### src/rtl/dcache_ctrl.sv
`default_nettype none
// ============================================================================
// Module      : dcache_ctrl
// Description : Direct-mapped, write-back, write-allocate data-cache
//               controller for the MEM stage. A hit returns the load word in
//               the same cycle or updates the line on a store. A miss stalls
//               the pipeline while the controller writes back a dirty victim
//               and then refills the line from a multi-cycle 128-bit memory.
// Revision    : 1.0 - initial release
// ----------------------------------------------------------------------------
// Ports
//   clk_i        in   1    clock
//   start_i      in   1    synchronous active-low reset
//   cpu_req_i    in   1    MEM-stage access valid
//   cpu_we_i     in   1    1 = store, 0 = load
//   cpu_addr_i   in   32   word-aligned byte address
//   cpu_wdata_i  in   32   store data
//   cpu_rdata_o  out  32   load data (non-zero only on a load hit)
//   stall_o      out  1    pipeline stall request
//   mem_req_o    out  1    memory transaction request
//   mem_we_o     out  1    1 = block write, 0 = block read
//   mem_addr_o   out  32   block address (low 4 bits zero)
//   mem_wdata_o  out  128  victim block
//   mem_ack_i    in   1    transaction done (only honoured while mem_req_o)
//   mem_rdata_i  in   128  refill block, valid with mem_ack_i
// ============================================================================
module dcache_ctrl #(
  parameter int INDEX_W = 4
) (
  input  logic         clk_i,
  input  logic         start_i,
  input  logic         cpu_req_i,
  input  logic         cpu_we_i,
  input  logic [31:0]  cpu_addr_i,
  input  logic [31:0]  cpu_wdata_i,
  output logic [31:0]  cpu_rdata_o,
  output logic         stall_o,
  output logic         mem_req_o,
  output logic         mem_we_o,
  output logic [31:0]  mem_addr_o,
  output logic [127:0] mem_wdata_o,
  input  logic         mem_ack_i,
  input  logic [127:0] mem_rdata_i
);

  localparam int c_sets = 1 << INDEX_W;
  localparam int c_tagW = 28 - INDEX_W;

  typedef enum logic [1:0] {
    IDLE    = 2'd0,
    WBACK   = 2'd1,
    REFILL  = 2'd2,
    RESOLVE = 2'd3
  } state_t;

  state_t r_state;
  state_t w_nextState;

  // Line storage: valid/dirty are reset, tag/data arrays are not.
  logic [c_sets-1:0] r_valid;
  logic [c_sets-1:0] r_dirty;
  logic [c_tagW-1:0] r_tag  [c_sets];
  logic [127:0]      r_data [c_sets];

  // Miss context captured when leaving IDLE; the memory side is driven only
  // from these registers so it cannot glitch with the CPU address.
  logic [INDEX_W-1:0] r_missIdx;
  logic [c_tagW-1:0]  r_missTag;
  logic [c_tagW-1:0]  r_victimTag;

  // Address decode of the current CPU access.
  logic [1:0]         w_word;
  logic [INDEX_W-1:0] w_idx;
  logic [c_tagW-1:0]  w_tag;
  logic               w_hit;
  logic               w_victimDirty;
  logic               w_unusedAddrBits;

  assign w_word           = cpu_addr_i[3:2];
  assign w_idx            = cpu_addr_i[4+INDEX_W-1:4];
  assign w_tag            = cpu_addr_i[31:4+INDEX_W];
  assign w_unusedAddrBits = ^cpu_addr_i[1:0];

  assign w_hit         = r_valid[w_idx] && (r_tag[w_idx] == w_tag);
  assign w_victimDirty = r_valid[w_idx] && r_dirty[w_idx];

  // Events that modify the arrays, shared by both sequential processes.
  logic w_idleMiss;
  logic w_storeHit;
  logic w_wbackDone;
  logic w_refillDone;

  assign w_idleMiss   = (r_state == IDLE) && cpu_req_i && !w_hit;
  assign w_storeHit   = (r_state == IDLE) && cpu_req_i && w_hit && cpu_we_i;
  assign w_wbackDone  = (r_state == WBACK)  && mem_ack_i;
  assign w_refillDone = (r_state == REFILL) && mem_ack_i;

  // --------------------------------------------------------------------------
  // State register
  // --------------------------------------------------------------------------
  always_ff @(posedge clk_i) begin
    if (!start_i) begin
      r_state <= IDLE;
    end else begin
      r_state <= w_nextState;
    end
  end

  // --------------------------------------------------------------------------
  // Next-state and output decode
  // --------------------------------------------------------------------------
  always_comb begin
    w_nextState = r_state;
    stall_o     = 1'b0;
    cpu_rdata_o = 32'h0;
    mem_req_o   = 1'b0;
    mem_we_o    = 1'b0;
    mem_addr_o  = 32'h0;
    mem_wdata_o = 128'h0;

    case (r_state)
      IDLE: begin
        if (cpu_req_i) begin
          if (w_hit) begin
            if (!cpu_we_i) begin
              cpu_rdata_o = r_data[w_idx][{w_word, 5'b0} +: 32];
            end
          end else begin
            // Stall in the same cycle so the access is held until resolved.
            stall_o     = 1'b1;
            w_nextState = w_victimDirty ? WBACK : REFILL;
          end
        end
      end

      WBACK: begin
        stall_o     = 1'b1;
        mem_req_o   = 1'b1;
        mem_we_o    = 1'b1;
        mem_addr_o  = {r_victimTag, r_missIdx, 4'h0};
        mem_wdata_o = r_data[r_missIdx];
        if (mem_ack_i) begin
          w_nextState = REFILL;
        end
      end

      REFILL: begin
        stall_o    = 1'b1;
        mem_req_o  = 1'b1;
        mem_addr_o = {r_missTag, r_missIdx, 4'h0};
        if (mem_ack_i) begin
          w_nextState = RESOLVE;
        end
      end

      RESOLVE: begin
        // One bubble so the held access re-evaluates as a hit in IDLE.
        stall_o     = 1'b1;
        w_nextState = IDLE;
      end

      default: begin
        w_nextState = IDLE;
      end
    endcase
  end

  // --------------------------------------------------------------------------
  // Valid / dirty bits (reset)
  // --------------------------------------------------------------------------
  always_ff @(posedge clk_i) begin
    if (!start_i) begin
      r_valid <= '0;
      r_dirty <= '0;
    end else begin
      if (w_storeHit) begin
        r_dirty[w_idx] <= 1'b1;
      end
      if (w_wbackDone) begin
        r_dirty[r_missIdx] <= 1'b0;
      end
      if (w_refillDone) begin
        r_valid[r_missIdx] <= 1'b1;
        r_dirty[r_missIdx] <= 1'b0;
      end
    end
  end

  // --------------------------------------------------------------------------
  // Tag/data arrays and miss context (not reset; frozen on the reset edge so
  // an abandoned transaction leaves no trace)
  // --------------------------------------------------------------------------
  always_ff @(posedge clk_i) begin
    if (start_i) begin
      if (w_storeHit) begin
        r_data[w_idx][{w_word, 5'b0} +: 32] <= cpu_wdata_i;
      end
      if (w_idleMiss) begin
        r_missIdx   <= w_idx;
        r_missTag   <= w_tag;
        r_victimTag <= r_tag[w_idx];
      end
      if (w_refillDone) begin
        r_data[r_missIdx] <= mem_rdata_i;
        r_tag[r_missIdx]  <= r_missTag;
      end
    end
  end

endmodule
`default_nettype wire

### config.mk
export PLATFORM = asap7
export DESIGN_NAME = dcache_ctrl
export DESIGN_NICKNAME = d
export VERILOG_FILES = /design/src/rtl/dcache_ctrl.sv
export SDC_FILE = /design/constraint.sdc
export NUM_CORES = 2
export LEC_CHECK = 0
export BUFFER_PORTS_ARGS = -buffer_cell BUFx2_ASAP7_75t_R
export CAP_MARGIN = 40
export CORE_ASPECT_RATIO = 1.25
export CORE_MARGIN = 1.5
export CORE_UTILIZATION = 61
export CORNER = WC
export CTS_CLUSTER_DIAMETER = 10
export DETAILED_ROUTE_END_ITERATION = 6
export MAX_ROUTING_LAYER = M5
export PLACE_DENSITY = 0.87
export SYNTH_ARGS = -nofsm -noshare
export SYNTH_HDL_FRONTEND = slang
export SYNTH_SLANG_ARGS = --single-unit
### constraint.sdc
# times in ps, capacitances in fF
create_clock -name clk_i -period 1064 [get_ports clk_i]
set_input_delay 159.6 -clock clk_i [delete_from_list [all_inputs] [get_ports clk_i]]
set_output_delay 159.6 -clock clk_i [all_outputs]
set_load 10 [all_outputs]
==> impl_metrics.xml <==
<?xml version="1.0" encoding="UTF-8"?>
<metrics>
  <group name="placed_design">
    <metric name="io_buffer_count" unit="">385</metric>
    <metric name="gpl.final_weighted_congestion" unit="">0.7681</metric>
    <metric name="dp_cells" unit="">18235</metric>
    <metric name="detailed_place_hpwl" unit="µm">51340</metric>
  </group>
  <group name="timing">
    <metric name="final.setup_skew" unit="ps">26.90</metric>
    <metric name="final.min_clock_period" unit="ps">1103</metric>
    <metric name="hold_violations_final" unit="">0</metric>
    <metric name="max_clock_freq" unit="MHz">907.0</metric>
    <metric name="finalMaxSlewViolations" unit="">0</metric>
    <metric name="final-setup-viol-count" unit="">33</metric>
    <metric name="rsz_0062_raised_after_global_routing" unit="">true</metric>
    <metric name="setup_ws" unit="ps">-38.56</metric>
    <metric name="finalHoldWorstSlack" unit="ps">29.27</metric>
    <metric name="slew-limit-headroom" unit="%">0.5032</metric>
    <metric name="final.period_utilization" unit="%">103.6</metric>
    <metric name="tightest_slew" unit="ps">318.4</metric>
    <metric name="setup_tns" unit="ps">-933.3</metric>
  </group>
  <group name="layout">
    <metric name="antenna_cells_inserted" unit="">0</metric>
    <metric name="final_core_utilization" unit="%">63.01</metric>
    <metric name="multiInputGateArea" unit="mm²">0.001299</metric>
    <metric name="n_fill_cell" unit="">17638</metric>
    <metric name="post_route_cells_drive_above_1_share" unit="%">38.28</metric>
    <metric name="areaGrowthSynthToFinish" unit="%">2.675</metric>
    <metric name="layout.cells.most_common" unit="">OA211x2_ASAP7_75t_R</metric>
    <metric name="mostFrequentLayoutCells" unit="">4220 x OA211x2_ASAP7_75t_R, 2518 x DFFHQNx1_ASAP7_75t_R, 2505 x AOI21x1_ASAP7_75t_R</metric>
    <metric name="layoutNonFillerInstCount" unit="">18503</metric>
    <metric name="nets" unit="">17840</metric>
    <metric name="seq_area" unit="µm²">735.5</metric>
  </group>
  <group name="synthesis">
    <metric name="yosysSeqAreaShare" unit="%">32.49</metric>
    <metric name="avgSynthCellArea" unit="µm²">0.1242</metric>
    <metric name="synthDistinctLibCells" unit="">42</metric>
    <metric name="ys_async_rst_share" unit="%">0</metric>
    <metric name="synth.cell_area" unit="mm²">0.002264</metric>
    <metric name="synth_cells" unit="">18221</metric>
    <metric name="yosys_warnings" unit="">1</metric>
    <metric name="synthTopCellsByArea" unit="">DFFHQNx1_ASAP7_75t_R 32%, OA211x2_ASAP7_75t_R 22%, AOI21x1_ASAP7_75t_R 13%</metric>
    <metric name="commonest_register_cell_after_synthesis" unit="">DFFHQNx1_ASAP7_75t_R</metric>
    <metric name="synth_top_area_share" unit="%">32.49</metric>
    <metric name="yosys.area.top_type" unit="">DFFHQNx1_ASAP7_75t_R</metric>
    <metric name="synth-seq-cells" unit="">2522</metric>
  </group>
  <group name="grt">
    <metric name="grt_pass1_wl" unit="µm">109000</metric>
    <metric name="grt_usage" unit="%">28.68</metric>
    <metric name="pin_count_of_the_biggest_net_entering_global_routing" unit="">89</metric>
    <metric name="grt_remaining_overflow" unit="">0</metric>
    <metric name="grt_pass1_vias" unit="">164954</metric>
  </group>
  <group name="clock_tree">
    <metric name="htreeDepth" unit="">4</metric>
    <metric name="cts_buffer_depth" unit="">4</metric>
    <metric name="clock_pin_transition_on_the_worst_setup_and_hold_timing_paths" unit="ps">22</metric>
    <metric name="tritoncts" unit="">done</metric>
    <metric name="clkSinkCount" unit="">2522</metric>
    <metric name="num_cts_buffers" unit="">150</metric>
    <metric name="clock_tree.root_cell" unit="">BUFx16f_ASAP7_75t_R</metric>
    <metric name="insertion_delay" unit="ps">185</metric>
  </group>
  <group name="critical_path">
    <metric name="path_common_cell" unit="">BUFx6f_ASAP7_75t_R</metric>
    <metric name="critical_path.max_fanout" unit="">54</metric>
    <metric name="crit-reg2reg-launch" unit="">r_tag[15][10]</metric>
    <metric name="critPathSlowestCell" unit="">OR4x1_ASAP7_75t_R</metric>
    <metric name="critical_path_arrival" unit="ps">943</metric>
    <metric name="setup.worst_path.class" unit="">in2out</metric>
    <metric name="critical-path-max-stage-delay" unit="ps">86</metric>
    <metric name="worstPathRequired" unit="ps">904</metric>
    <metric name="timing.critical_path.from" unit="">cpu_addr_i[4]</metric>
    <metric name="critical_path.cell_chain" unit="">BUFx8 -&gt; INVx13 -&gt; BUFx6f -&gt; NAND2x1 -&gt; AO33x2 -&gt; OR2x2 -&gt; AND3x1 -&gt; AO21x1 -&gt; OR5x1 -&gt; OR4x1 -&gt; NOR3x1 -&gt; BUFx6f -&gt; BUFx12f -&gt; OA21x2 -&gt; BUFx6f</metric>
    <metric name="kind_of_start_point_of_the_critical_path" unit="">primary input</metric>
    <metric name="worst_setup_path_end_kind" unit="">output pin</metric>
  </group>
  <group name="floorplanning">
    <metric name="core_region_area" unit="mm²">0.003689</metric>
    <metric name="boundaryPins" unit="">392</metric>
    <metric name="die_height" unit="µm">71.11</metric>
    <metric name="floorplan.die_area" unit="mm²">0.004088</metric>
    <metric name="initial_utilization" unit="%">61.37</metric>
    <metric name="die_w" unit="µm">57.49</metric>
    <metric name="row_count" unit="">251</metric>
  </group>
  <group name="worst_hold_path">
    <metric name="timing.hold.worst.class" unit="">in2reg</metric>
    <metric name="hold_path.startpoint" unit="">cpu_addr_i[15]</metric>
  </group>
  <group name="power">
    <metric name="cellPowerDensity" unit="mW/mm²">4098</metric>
    <metric name="maximum_vdd_drop" unit="V">0.002087</metric>
    <metric name="cellLeakagePower" unit="nW">28100</metric>
    <metric name="design_power_total" unit="W">0.009524</metric>
  </group>
  <group name="run">
    <metric name="drv.max_cap_violation_count" unit="">0</metric>
  </group>
  <group name="route">
    <metric name="num_vias" unit="">197365</metric>
    <metric name="postRouteAntennaNets" unit="">0</metric>
    <metric name="post_drt_via_cell_ratio" unit="">10.67</metric>
    <metric name="finalWirelength" unit="µm">79200</metric>
    <metric name="detail_route.iter0.violations" unit="">6742</metric>
    <metric name="drc" unit="">0</metric>
    <metric name="drt_pass1_iterations" unit="">6</metric>
    <metric name="detail_route.wl_per_cell" unit="µm">4.280</metric>
  </group>
  <group name="outcome">
    <metric name="outcome" unit="">finished with violations</metric>
    <metric name="failed_checks" unit="">negative setup slack</metric>
  </group>
</metrics>
path summary, 6_finish.rpt:
| check | endpoint | slack [ps] | cells after the start |
|---|---|---|---|
| hold reg to reg | r_tag[8][9] | 77 | 1 |
| hold / removal | r_missTag[7] | 29 | 2 |
| setup reg to reg | r_data[3][53] | 177 | 15 |
| setup / recovery | cpu_rdata_o[9] | -39 | 15 |
logic make-up after synthesis:
kind of cell,after synthesis,share of synthesized area [%]
AO/OA/AOI/OAI,7918,40.16
AND/OR/NAND/NOR,4419,17.16
buffers and inverters,3355,10.15
flip-flops,2522,32.49
XOR/XNOR,6,0.04251
other,1,0.001932
cell usage after synthesis (169+ instances only):
master / instances
OA211x2_ASAP7_75t_R: 4220
DFFHQNx1_ASAP7_75t_R: 2522
AOI21x1_ASAP7_75t_R: 2505
NAND2x1_ASAP7_75t_R: 2230
BUFx2_ASAP7_75t_R: 1768
INVx1_ASAP7_75t_R: 1183
OR3x1_ASAP7_75t_R: 930
AND3x1_ASAP7_75t_R: 543
AO21x1_ASAP7_75t_R: 511
AND2x2_ASAP7_75t_R: 423
OA21x2_ASAP7_75t_R: 320
OAI21x1_ASAP7_75t_R: 236
BUFx6f_ASAP7_75t_R: 206
BUFx3_ASAP7_75t_R: 181
NOR2x1_ASAP7_75t_R: 169
critical path, delay by kind of cell:
| kind | cells | cell delay, ps |
|---|---|---|
| compound gates | 3 | 150 |
| simple gates | 6 | 288 |
| buf+inv | 6 | 276 |
layout make-up:
| type | instances | share of cell area [%] |
|---|---|---|
| tap | 755 | 0.9472 |
| inverter | 1185 | 2.258 |
| sequential | 2522 | 31.64 |
| clock buffer | 230 | 3.414 |
| multi-input combinational | 12343 | 55.87 |
| clock inverter | 27 | 0.1650 |
| timing repair buffer | 1437 | 5.697 |
| tie | 4 | 0.007527 |
where the power goes:
part | internal, W | switching, W
sequential | 0.00327 | 0.000457
combinational | 0.00188 | 0.00173
clock | 0.00132 | 0.000840
what timing repair did:
item	4_1_cts	5_1_grt
setup endpoints to repair	82	66
resized for setup	104	20
pin swaps	3	1
hold buffers	3	0
hold endpoints to repair	3	0
gates cloned	1	0
setup buffers	5	1
metal layers:
layer | wire, µm | part of all wire [%] | GRT usage (%)
M2 | 18250 | 23 | 44.87
M3 | 37930 | 48 | 46.03
M4 | 18420 | 23 | 9.850
M5 | 4598 | 5.8 | 6.786
M6 | 0 | 0 | -
M7 | 0 | 0 | -
flip-flops by register name, summed over array words and instances (netlist names), named ones only:
register	count
r_data	2048
r_dirty	16
r_missIdx	4
r_missTag	24
r_state	2
r_tag	384
r_valid	16
r_victimTag	24
per-stage QoR:
stage          setup WS (ps)  area [µm²]
2_1_floorplan          54.67        2264
3_3_place_gp          -30.79        2236
3_5_place_dp          -33.56        2237
4_1_cts               -16.17        2324
5_1_grt               -21.14        2324
6_report              -38.56        2324
Power figures use the tool's default switching activity.
